**src/rtl/instr_encoder.sv**
```systemverilog
// instr_encoder: packs symbolic instructions into 9-bit words and writes them to consecutive imem addresses.
// Optional build macro ENCODER_RANGE_CHECK_EN rejects out-of-range register operands with err_code 10.
module instr_encoder #(
    parameter int DEPTH  = 256,
    parameter int ADDR_W = $clog2(DEPTH)
) (
    input  logic              clk,
    input  logic              reset,
    input  logic              start,
    input  logic              in_valid,
    output logic              in_ready,
    input  logic [3:0]        mnem,
    input  logic [3:0]        ra,
    input  logic [3:0]        rb,
    input  logic [3:0]        rc,
    input  logic [1:0]        imm,
    output logic              imem_we,
    output logic [ADDR_W-1:0] imem_addr,
    output logic [8:0]        imem_wdata,
    output logic              done,
    output logic              err,
    output logic [1:0]        err_code,
    output logic [ADDR_W-1:0] err_addr,
    output logic [ADDR_W:0]   count
);
    typedef enum logic [1:0] {IDLE, RUN, DONE, FULL} state_t;
    localparam logic [ADDR_W-1:0] LAST = ADDR_W'(DEPTH - 1);
    state_t state, state_n;
    logic [ADDR_W-1:0] addr;
    logic [2:0] rb4;
    logic [1:0] rc8;
    logic [8:0] word;
    logic legal, in_range, is_halt, accept, wr, at_last;

    assign rb4     = 3'(rb - 4'd4);
    assign rc8     = 2'(rc - 4'd8);
    assign accept  = in_valid & in_ready;
    assign wr      = accept & legal & in_range;
    assign is_halt = mnem == 4'd15;
    assign at_last = addr == LAST;

    // Field packing per mnemonic; undefined mnemonics clear legal
    always_comb begin
        legal = 1'b1;
        word  = 9'd0;
        case (mnem)
            4'd0, 4'd1, 4'd2, 4'd3: word = {3'b000, ra[1:0], rb4[1:0], mnem[1:0]};
            4'd4, 4'd5:             word = {3'b001, ra[1:0], rb4[1:0], 1'b0, mnem[0]};
            4'd6:                   word = {3'b010, ra[1:0], rb4[1:0], rc8};
            4'd7:                   word = {3'b011, ra[1:0], rc8, imm};
            4'd8, 4'd9:             word = {2'b10, mnem[0], ra[2:0], rb4};
            4'd15:                  word = 9'b111_000000;
            default:                legal = 1'b0;
        endcase
    end

`ifdef ENCODER_RANGE_CHECK_EN
    // Operand ranges, checked only for the fields each mnemonic consumes
    always_comb begin
        in_range = 1'b1;
        case (mnem)
            4'd0, 4'd1, 4'd2, 4'd3, 4'd4, 4'd5: in_range = ra[3:2] == 2'b00 && rb[3:2] == 2'b01;
            4'd6:       in_range = ra[3:2] == 2'b00 && rb[3:2] == 2'b01 && rc[3:2] == 2'b10;
            4'd7:       in_range = ra[3:2] == 2'b00 && rc[3:2] == 2'b10;
            4'd8, 4'd9: in_range = !ra[3] && rb >= 4'd4 && rb <= 4'd11;
            default:    in_range = 1'b1;
        endcase
    end
`else
    logic unused_ra_msb;
    assign unused_ra_msb = ra[3];
    assign in_range = 1'b1;
`endif

    // State register
    always_ff @(posedge clk or posedge reset)
        if (reset) state <= IDLE;
        else state <= state_n;

    // start restarts from anywhere; a write ends the run on HALT or on the last word
    always_comb begin
        state_n = state;
        if (start) state_n = RUN;
        else if (wr && is_halt) state_n = DONE;
        else if (wr && at_last) state_n = FULL;
    end

    // Fields are only taken while running
    always_comb in_ready = state == RUN;

    // Registered write stage, address/count tracking and sticky first-error capture
    always_ff @(posedge clk or posedge reset) begin
        if (reset) begin
            addr       <= '0;
            imem_we    <= 1'b0;
            imem_addr  <= '0;
            imem_wdata <= 9'd0;
            done       <= 1'b0;
            err        <= 1'b0;
            err_code   <= 2'b00;
            err_addr   <= '0;
            count      <= '0;
        end else if (start) begin
            addr       <= '0;
            imem_we    <= 1'b0;
            imem_addr  <= '0;
            imem_wdata <= 9'd0;
            done       <= 1'b0;
            err        <= 1'b0;
            err_code   <= 2'b00;
            err_addr   <= '0;
            count      <= '0;
        end else begin
            count   <= count + (ADDR_W+1)'(imem_we);
            imem_we <= wr;
            if (wr) begin
                imem_addr  <= addr;
                imem_wdata <= word;
                if (!at_last) addr <= addr + ADDR_W'(1);
            end
            if (wr && is_halt) done <= 1'b1;
            if (wr && !is_halt && at_last && !err) begin
                err      <= 1'b1;
                err_code <= 2'b11;
                err_addr <= LAST;
            end
            if (accept && !wr && !err) begin
                err      <= 1'b1;
                err_code <= legal ? 2'b10 : 2'b01;
                err_addr <= addr;
            end
        end
    end
endmodule

```
**config.mk**
```make
export PLATFORM = asap7
export DESIGN_NAME = instr_encoder
export DESIGN_NICKNAME = d
export VERILOG_FILES = /design/src/rtl/instr_encoder.sv
export SDC_FILE = /design/constraint.sdc
export NUM_CORES = 1
export LEC_CHECK = 0
export BUFFER_PORTS_ARGS = -buffer_cell BUFx3_ASAP7_75t_R
export CAP_MARGIN = 15
export CORE_ASPECT_RATIO = 0.7
export CORE_MARGIN = 1.5
export CORE_UTILIZATION = 37
export CORNER = BC
export CTS_BUF_LIST = BUFx4_ASAP7_75t_R
export DETAILED_ROUTE_END_ITERATION = 10
export PLACE_DENSITY = 0.57
export RECOVER_POWER = 25
export SLEW_MARGIN = 10
export SYNTH_ARGS = -nofsm -noshare
export SYNTH_HDL_FRONTEND = slang
export SYNTH_SLANG_ARGS = --single-unit
```
**constraint.sdc**
```tcl
# times in ps, capacitances in fF
create_clock -name clk -period 260 [get_ports clk]
set_clock_uncertainty 10 [all_clocks]
set_input_delay 13 -clock clk [delete_from_list [all_inputs] [get_ports clk]]
set_output_delay 13 -clock clk [all_outputs]
set_load 2 [all_outputs]
```
==> run summary, run 1 <==
outcome: finished, final reports clean
DRT iter0 DRCs: 76
dpl cell area: 45.5 sq um
Vias: 2,728
post-synth top area cell: DFFASRHQNx1
clock power share: 34.5%
Port Buffers: 57
FMAX: 4580 MHz
Ports: 62
post-cts gate resize count: 0
share of layout cells above drive strength 1: 39.2%
Worst Hold Slack: 1.59 ps
filler instances: 547
worst-case clock buffer depth: 2
first-pass iteration count of the detailed router: 4
post-route cell area: 48.2 sq um
first-pass GRT wire length: 1.25 mm
worst rel slew slack: 49.1%
setup bufs post-CTS: 0
Power Dens Cells: 8560 nW/um^2
cell with the most instances after synthesis: INVx1
CTS sink count: 48
Seq pwr share: 41.8%
Worst R2R Start: addr[3]
Int Pwr: 0.000267 W
final hold viol count: 0
WP data required: 280 ps
Min Clock Period, post-route: 218 ps
LEAKAGE: 24.5 nW
WL final: 776 um
Vias/cell: 6.16
CTS tree: done
worst r2r path cells: 5
Area Overhead vs Synth: 28.4%
placed wire-length estimate: 567 um
maximum vdd ir drop: 0.00251 V
Worst-Margin Slew: 163 ps
top cell type's share of synthesized area: 48.5%
antenna viol nets, final: 0
worst path arrival time: 239 ps
sequential area share after synthesis: 48.5%
Crit. End Element: flop
Sw Ratio: 35.3%
hold_sp: ra[0]
# hold bufs at CTS: 26
Slew Viols, Final: 0
n_diodes: 0
total track usage: 5.54%
Mapped Area: 37.5 sq um
Clock transition at path regs: 19 ps
Cells after Synth: 249
asr flop ratio synth: 100%
reg2reg setup slack: 42 ps
Multi-input gate area: 15.1 sq um
final setup fails: 0
Unique masters post-synth: 39
gr ovfl total: 0
Die ar.: 172 sq um
NetSw: 0.000146 W
register area: 18.2 sq um
Final nets: 405
Die Ht: 11.4 um
reg2reg end: err_addr[1]
Tcrit/Tclk final: 84.0%
Starting Density: 38.6%
core area: 97.1 sq um
Ys Warns: 1
Hold EP: imem_wdata[3]
Fin Setup TNS: 0 ps
worst skew pair latency: 43 ps
flops & latches, synth: 48
drt drc: 0
combinational fraction of design power: 23.7%
CP Launch Type: flop
Synth Flop Type: DFFASRHQNx1
Die W: 15.0 um
RSZ-0062 raised after global routing: no
Max Cap Viol: 0
CTS buffer count: 5
CTS H-tree lvls: 2
RePlAce Congestion: 0.510
syn_area_per_cell: 0.151 sq um
largest net degree at the start of global routing: 49
routed len/inst: 1.75 um
Cell Rows: 30
Commonest cells post-synth: INVx1 (52), DFFASRHQNx1 (48), OAI22x1 (17)
vias in the first global route: 2,462
WS Path Type: reg2reg
cells taking the most area after synthesis: DFFASRHQNx1 (48%), OAI22x1 (6.6%), INVx1 (6.1%), NOR2x2 (3.5%), OAI21x1 (3.1%)
Worst Hold Class: in2reg
top fanout value on the critical path: 10
hold-critical path depth: 4
Root Driver: BUFx4
[metal layers]
metal / global-route usage (%) / routed length, um
M2: 13.8 / 346
M3: 9.53 / 338
M4: 2.32 / 67
M5: 1.70 / 24
M6: 0 / 0
M7: 0 / 0
[metrics by stage]
step                      total power, W  util [%]  instances  worst slack [ps]
after detailed placement        0.000266      46.9        408              45.6
after floorplan                 0.000245         -        296              53.5
final                           0.000413      49.6        443              41.7
after global routing            0.000430      49.6        443              35.5
after CTS                       0.000417      49.5        441              43.4
after global placement          0.000266      46.9        408              47.1
[power groups by stage]
stage / combinational (W) / clock (W) / sequential (W)
after floorplan: 0.0000676 / 0 / 0.000177
after global placement: 0.0000886 / 0 / 0.000178
after detailed placement: 0.0000886 / 0 / 0.000178
after CTS: 0.0000976 / 0.000147 / 0.000172
after global routing: 0.000103 / 0.000155 / 0.000173
final: 0.0000979 / 0.000142 / 0.000172
[cell families after synthesis]
| logic type | after synthesis | share of synthesized area [%] |
|---|---|---|
| other | 1 | 0.117 |
| and+or+nand+nor | 66 | 18.6 |
| xor gates and xnor gates | 6 | 2.60 |
| buffers and inverters | 70 | 11.2 |
| AOI/OAI and AO/OA | 58 | 18.9 |
| DFF | 48 | 48.5 |
[critical path, stage by stage (launching register included)]
cell,delay [ps]
DFFASRHQNx1,45
OR4x2,42
NOR2x2,17
AND5x2,57
NOR2x2,14
OAI22x1,13
[cell usage in the layout, fill, tap and decap left out, types with 7 or more instances in the layout]
| cell type | count |
|---|---|
| BUFx3 | 67 |
| INVx1 | 52 |
| DFFASRHQNx1 | 48 |
| TIEHIx1 | 48 |
| BUFx2 | 30 |
| OAI22x1 | 17 |
| AO21x1 | 13 |
| AND3x1 | 10 |
| OAI21x1 | 10 |
| NOR2x2 | 9 |
| OR3x1 | 9 |
| AND2x2 | 9 |
| NOR2x1 | 7 |
[registers in the layout, indices dropped and copies added (netlist names), 2 cells and up]
register,count
count,9
imem_wdata,9
addr,8
err_addr,8
imem_addr,8
err_code,2
state,2
[how the worst max path moves through the flow]
stage / slack, ps / cells after the start / start / end
after detailed placement: 46 / 5 / addr[3] / err_addr[2]
after floorplan: 53 / 6 / addr[2] / err_addr[0]
after CTS: 43 / 5 / addr[3] / err_addr[7]
after global placement: 47 / 5 / addr[3] / err_addr[4]
after global routing: 36 / 5 / addr[3] / err_addr[1]
final: 42 / 5 / addr[3] / err_addr[1]
[cell type report]
cell class | instances | area share (%)
flip-flops and latches | 48 | 37.7
multi-input cells | 130 | 31.3
repair buffers | 97 | 16.7
inverters | 53 | 4.90
tie cells | 48 | 4.36
well taps | 60 | 3.63
clock buffers | 6 | 1.27
clock inverters | 1 | 0.121
Power figures use the tool's default switching activity.
==> inputs of run 2 (changes only) <==
Settings changed: ABC_AREA set to 1, PLACE_DENSITY 0.57 to 0.59.
Clock period 260 ps to 190 ps, I/O delays scaled along.
==> run 2 against run 1 <==
  * Power increased by 83%
  * Utilization increased by 0.80 points
  * Area after synthesis increased by 10%
  * Critical path depth increased by 3
  * Synthesized cell count increased by 20%
  * Register-to-register slack got worse by 38 ps
  * First-iteration DRC count decreased by 30%
  * Via count increased by 11%
==> run summary, run 2 <==
outcome: finished, final reports clean
FMAX: 5360 MHz
Worst-Margin Slew: 126 ps
CTS tree: done
Ys Warns: 1
Worst R2R Start: addr[4]
WS Path Type: reg2reg
worst r2r path cells: 8
hold_sp: mnem[0]
Starting Density: 38.0%
Slew Viols, Final: 0
WL final: 838 um
dpl cell area: 51.0 sq um
Power Dens Cells: 13,700 nW/um^2
CTS buffer count: 5
Largest regs: count (9), imem_wdata (9)
cells taking the most area after synthesis: DFFASRHQNx1 (44%), NAND2x1 (7.4%), OAI21x1 (6.8%), INVx1 (6.3%), AOI21x1 (5.1%)
Ports: 62
top fanout value on the critical path: 13
Vias: 3,023
antenna viol nets, final: 0
Cell Rows: 32
Max stage delay on crit path: 48 ps
RePlAce Congestion: 0.539
Commonest cells post-synth: INVx1 (59), DFFASRHQNx1 (48), NAND2x1 (35)
maximum vdd ir drop: 0.00384 V
drt drc: 0
core area: 109 sq um
cell with the most instances after synthesis: INVx1
syn_area_per_cell: 0.138 sq um
final hold viol count: 0
worst rel slew slack: 60.5%
Unique masters post-synth: 28
most frequent cells in the layout: BUFx3 (76), INVx1 (59), DFFASRHQNx1 (48), TIEHIx1 (48), BUFx2 (38)
n_diodes: 0
post-route cell area: 54.8 sq um
Die W: 15.6 um
Vias/cell: 5.76
CP Launch Type: flop
final setup fails: 0
Root Driver: BUFx4
Fin Setup TNS: 0 ps
placed wire-length estimate: 637 um
CP cell instances: NOR2x1, NAND2x2, NOR2x2, NAND2x2, AOI21x1, BUFx6f, NAND2x1, OAI21x1
CP startpoint: addr[4]
placed cells: 477
Tcrit/Tclk final: 98.1%
Die Ht: 11.8 um
Min Clock Period, post-route: 186 ps
DRT iter0 DRCs: 53
Mapped Area: 41.3 sq um
Clock transition at path regs: 20 ps
worst path arrival time: 216 ps
total track usage: 5.72%
non-filler instance count after layout: 525
top cell type's share of synthesized area: 44.1%
Worst Hold Class: in2reg
sequential area share after synthesis: 44.1%
flops & latches, synth: 48
slowest stage cell on the critical path: DFFASRHQNx1
Die ar.: 185 sq um
CTS sink count: 48
Max Cap Viol: 0
CP dominant cell by count: NAND2x2
CTS H-tree lvls: 2
LEAKAGE: 28.0 nW
WP data required: 220 ps
reg2reg end: addr[5]
share of layout cells above drive strength 1: 35.6%
Worst Hold Slack: 1.99 ps
routed len/inst: 1.60 um
gr ovfl total: 0
vias in the first global route: 2,871
Synth Flop Type: DFFASRHQNx1
Final nets: 482
Port Buffers: 57
worst-case clock buffer depth: 2
reg2reg setup slack: 4 ps
Critical Path Sink: addr[5]
worst skew pair latency: 44 ps
largest net degree at the start of global routing: 38
asr flop ratio synth: 100%
Area Overhead vs Synth: 32.8%
first-pass iteration count of the detailed router: 4
Cells after Synth: 299
Pwr Total: 0.000753 W
commonest non-fill, non-tap cell in the layout: BUFx3
post-synth top area cell: DFFASRHQNx1
first-pass GRT wire length: 1.38 mm
Crit. End Element: flop
run 2: layout make-up:
type	count	area, sq um
tie cells	48	2.10
inverters	66	3.08
flip-flops and latches	48	18.2
multi-input cells	173	18.9
repair buffers	118	10.0
well taps	64	1.87
fillers	577	53.9
clock buffers	6	0.612
clock inverters	2	0.131
run 2: worst max-delay path: cells and delay by family, from the launching register on:
kind / cells / cell delay, ps
buffers and inverters: 1 / 21
flip-flops: 1 / 48
AO/OA/AOI/OAI: 2 / 19
AND/OR/NAND/NOR: 5 / 78
run 2: worst min path at each step:
stage / slack, ps / end / cells past startpoint
6_report: 2 / imem_wdata[6] / 5
5_1_grt: 2 / imem_wdata[6] / 5
4_1_cts: 1 / imem_wdata[6] / 5
3_5_place_dp: 17 / count[6] / 2
3_3_place_gp: 18 / count[8] / 2
2_1_floorplan: 8 / imem_wdata[2] / 3
run 2: layer usage:
metal	track usage, %	wire length (um)	up-vias	part of all wire (%)
M7	0	0	-	0
M6	0	0	0	0
M5	1.50	31	0	3.7
M4	2.12	67	40	8.0
M3	10.3	370	137	44
M2	14.1	369	1645	44
M1	-	-	1201	-
run 2: timing repair:
item                                    CTS  global route
hold buffers                             36             0
setup buffers                             1             3
resized for setup                         0             5
pin swaps                                 0             1
endpoints found under the setup margin    9            14
hold endpoints to repair                 30             0
run 2: power breakdown:
part	total [W]	internal, W	switching (W)
registers	0.000288	0.000267	0.0000211
clock network	0.000207	0.0000805	0.000126
logic	0.000259	0.000106	0.000153
run 2: through the flow:
step           setup WS, ps  util, %
2_1_floorplan        -0.886        -
3_3_place_gp           3.80     46.9
3_5_place_dp           2.63     46.9
4_1_cts                1.53     50.1
5_1_grt              -0.137     50.4
6_report               3.52     50.4
run 2: cells by family (layout without fill, tap and decap cells):
group | after synthesis | count (layout) | synth area share [%]
other | 1 | 48 | 0.106
AND/OR/NAND/NOR | 98 | 98 | 24.3
flip-flops | 48 | 48 | 44.1
AO/OA/AOI/OAI | 74 | 74 | 20.8
buffers and inverters | 77 | 192 | 10.3
XOR/XNOR | 1 | 1 | 0.388
==> inputs of run 3 (changes only) <==
Settings changed: CELL_PAD_IN_SITES_DETAIL_PLACEMENT set to 0, CELL_PAD_IN_SITES_GLOBAL_PLACEMENT set to 1, PLACE_DENSITY 0.59 to 0.74.
==> run 3 against run 2 <==
  * Worst hold slack better by 0.47 ps
  * Highest routed layer unchanged
  * Clock power about the same
  * Die area unchanged
  * Critical path type unchanged
  * Non-clock buffer count up 2
  * Cell count up 0.38%
==> run summary, run 3 (synthesis results as in run 2) <==
outcome: finished, final reports clean
worst r2r path cells: 7
worst skew pair latency: 44 ps
Port Buffers: 57
reg2reg end: count[6]
final hold viol count: 0
gr ovfl total: 0
Final nets: 484
Fin Setup TNS: 0 ps
Largest regs: count (9), imem_wdata (9)
placed cells: 477
Die Ht: 11.8 um
n_diodes: 0
wl on M2: 376 um
drt drc: 0
final worst setup slack: 5.80 ps
reg2reg setup slack: 6 ps
Vias: 3,062
largest net degree at the start of global routing: 49
Vias/cell: 5.81
hold_sp: mnem[2]
placed wire-length estimate: 633 um
M4 Wirelength: 69 um
top fanout value on the critical path: 4
antenna viol nets, final: 0
CTS H-tree lvls: 2
DP Worst Slack: 3.91 ps
Pwr Total: 0.000752 W
CTS tree: done
Clock transition at path regs: 20 ps
CTS sink count: 48
Hold EP: imem_wdata[6]
Ports: 62
worst-case clock buffer depth: 2
Worst Hold Class: in2reg
non-filler instance count after layout: 527
maximum vdd ir drop: 0.00466 V
commonest non-fill, non-tap cell in the layout: BUFx3
DRT iter0 DRCs: 103
WL final: 840 um
core area: 109 sq um
FMAX: 5430 MHz
Die ar.: 185 sq um
worst path arrival time: 205 ps
Cell Rows: 32
Die W: 15.6 um
Area Overhead vs Synth: 32.9%
Root Driver: BUFx4
first-pass iteration count of the detailed router: 3
first-pass GRT wire length: 1.38 mm
Power Dens Cells: 13,700 nW/um^2
CP Launch Type: flop
most frequent cells in the layout: BUFx3 (81), INVx1 (59), DFFASRHQNx1 (48), TIEHIx1 (48), BUFx2 (36)
hold-critical path depth: 4
CP dominant cell by count: NAND2x1
RePlAce Congestion: 0.537
Starting Density: 38.0%
Worst R2R Start: imem_we
vias in the first global route: 2,826
Max Cap Viol: 0
CTS buffer count: 5
LEAKAGE: 28.3 nW
Max stage delay on crit path: 47 ps
routed len/inst: 1.59 um
Slew Viols, Final: 0
worst rel slew slack: 50.0%
routed wl M3: 358 um
Tcrit/Tclk final: 96.9%
CP cell instances: NOR2x1, NAND2x1, NOR2x1, NAND2x1, INVx2, NAND2x1, AND3x1
slowest stage cell on the critical path: DFFASRHQNx1
Worst Hold Slack: 2.46 ps
WS Path Type: reg2reg
Worst-Margin Slew: 160 ps
final setup fails: 0
share of layout cells above drive strength 1: 35.6%
Crit. End Element: flop
WP data required: 211 ps
total track usage: 5.69%
Min Clock Period, post-route: 184 ps
-- run 3: cell count changes in the layout (fill, tap and decap cells not counted), sizes merged --
cell,change
BUF,+2
-- run 3: worst max-delay path: cells and delay by family, from the launching register on --
family / cells / cell delay, ps
DFF: 1 / 47
buffers and inverters: 1 / 11
and+or+nand+nor: 6 / 102
-- run 3: layer usage --
layer | GRT usage, % | vias up | share of wire, %
M4 | 2.18 | 39 | 8.2
M2 | 14.3 | 1665 | 45
M1 | - | 1205 | -
M5 | 1.65 | 0 | 4.3
M7 | 0 | - | 0
M3 | 9.88 | 153 | 43
M6 | 0 | 0 | 0
-- run 3: worst max-delay path by stage --
stage | start | to | slack (ps) | cells after the start
after CTS | count[0] | count[6] | 1 | 7
after global placement | state[1] | imem_wdata[2] | 5 | 9
after detailed placement | state[1] | imem_wdata[3] | 4 | 9
after global routing | imem_we | count[6] | -0.6 | 7
final | imem_we | count[6] | 6 | 7
after floorplan | addr[3] | addr[1] | -0.9 | 7
-- run 3: area by class of cell --
class	instances	area, sq um
repair buffers	120	10.1
clock inverters	2	0.146
clock buffers	6	0.612
well taps	64	1.87
flip-flops and latches	48	18.2
inverters	66	3.05
fillers	595	53.8
tie cells	48	2.10
multi-input cells	173	18.8
-- run 3: timing repair --
| item | CTS | global route |
|---|---|---|
| hold buffers | 33 | 1 |
| gates resized for setup | 0 | 1 |
| endpoints found under the setup margin | 0 | 26 |
| setup buffers | 0 | 8 |
| endpoints found under the hold margin | 67 | 2 |
-- run 3: power breakdown --
part	switching [W]	internal (W)
registers	0.0000209	0.000267
logic	0.000153	0.000104
clock network	0.000127	0.0000810
total	0.000300	0.000452
-- run 3: metrics by stage --
stage          util, %  instance area [sq um]
2_1_floorplan        -                   43.3
3_3_place_gp      46.9                   50.9
3_5_place_dp      46.9                   50.9
4_1_cts           49.8                   54.1
5_1_grt           50.5                   54.9
6_report          50.5                   54.9
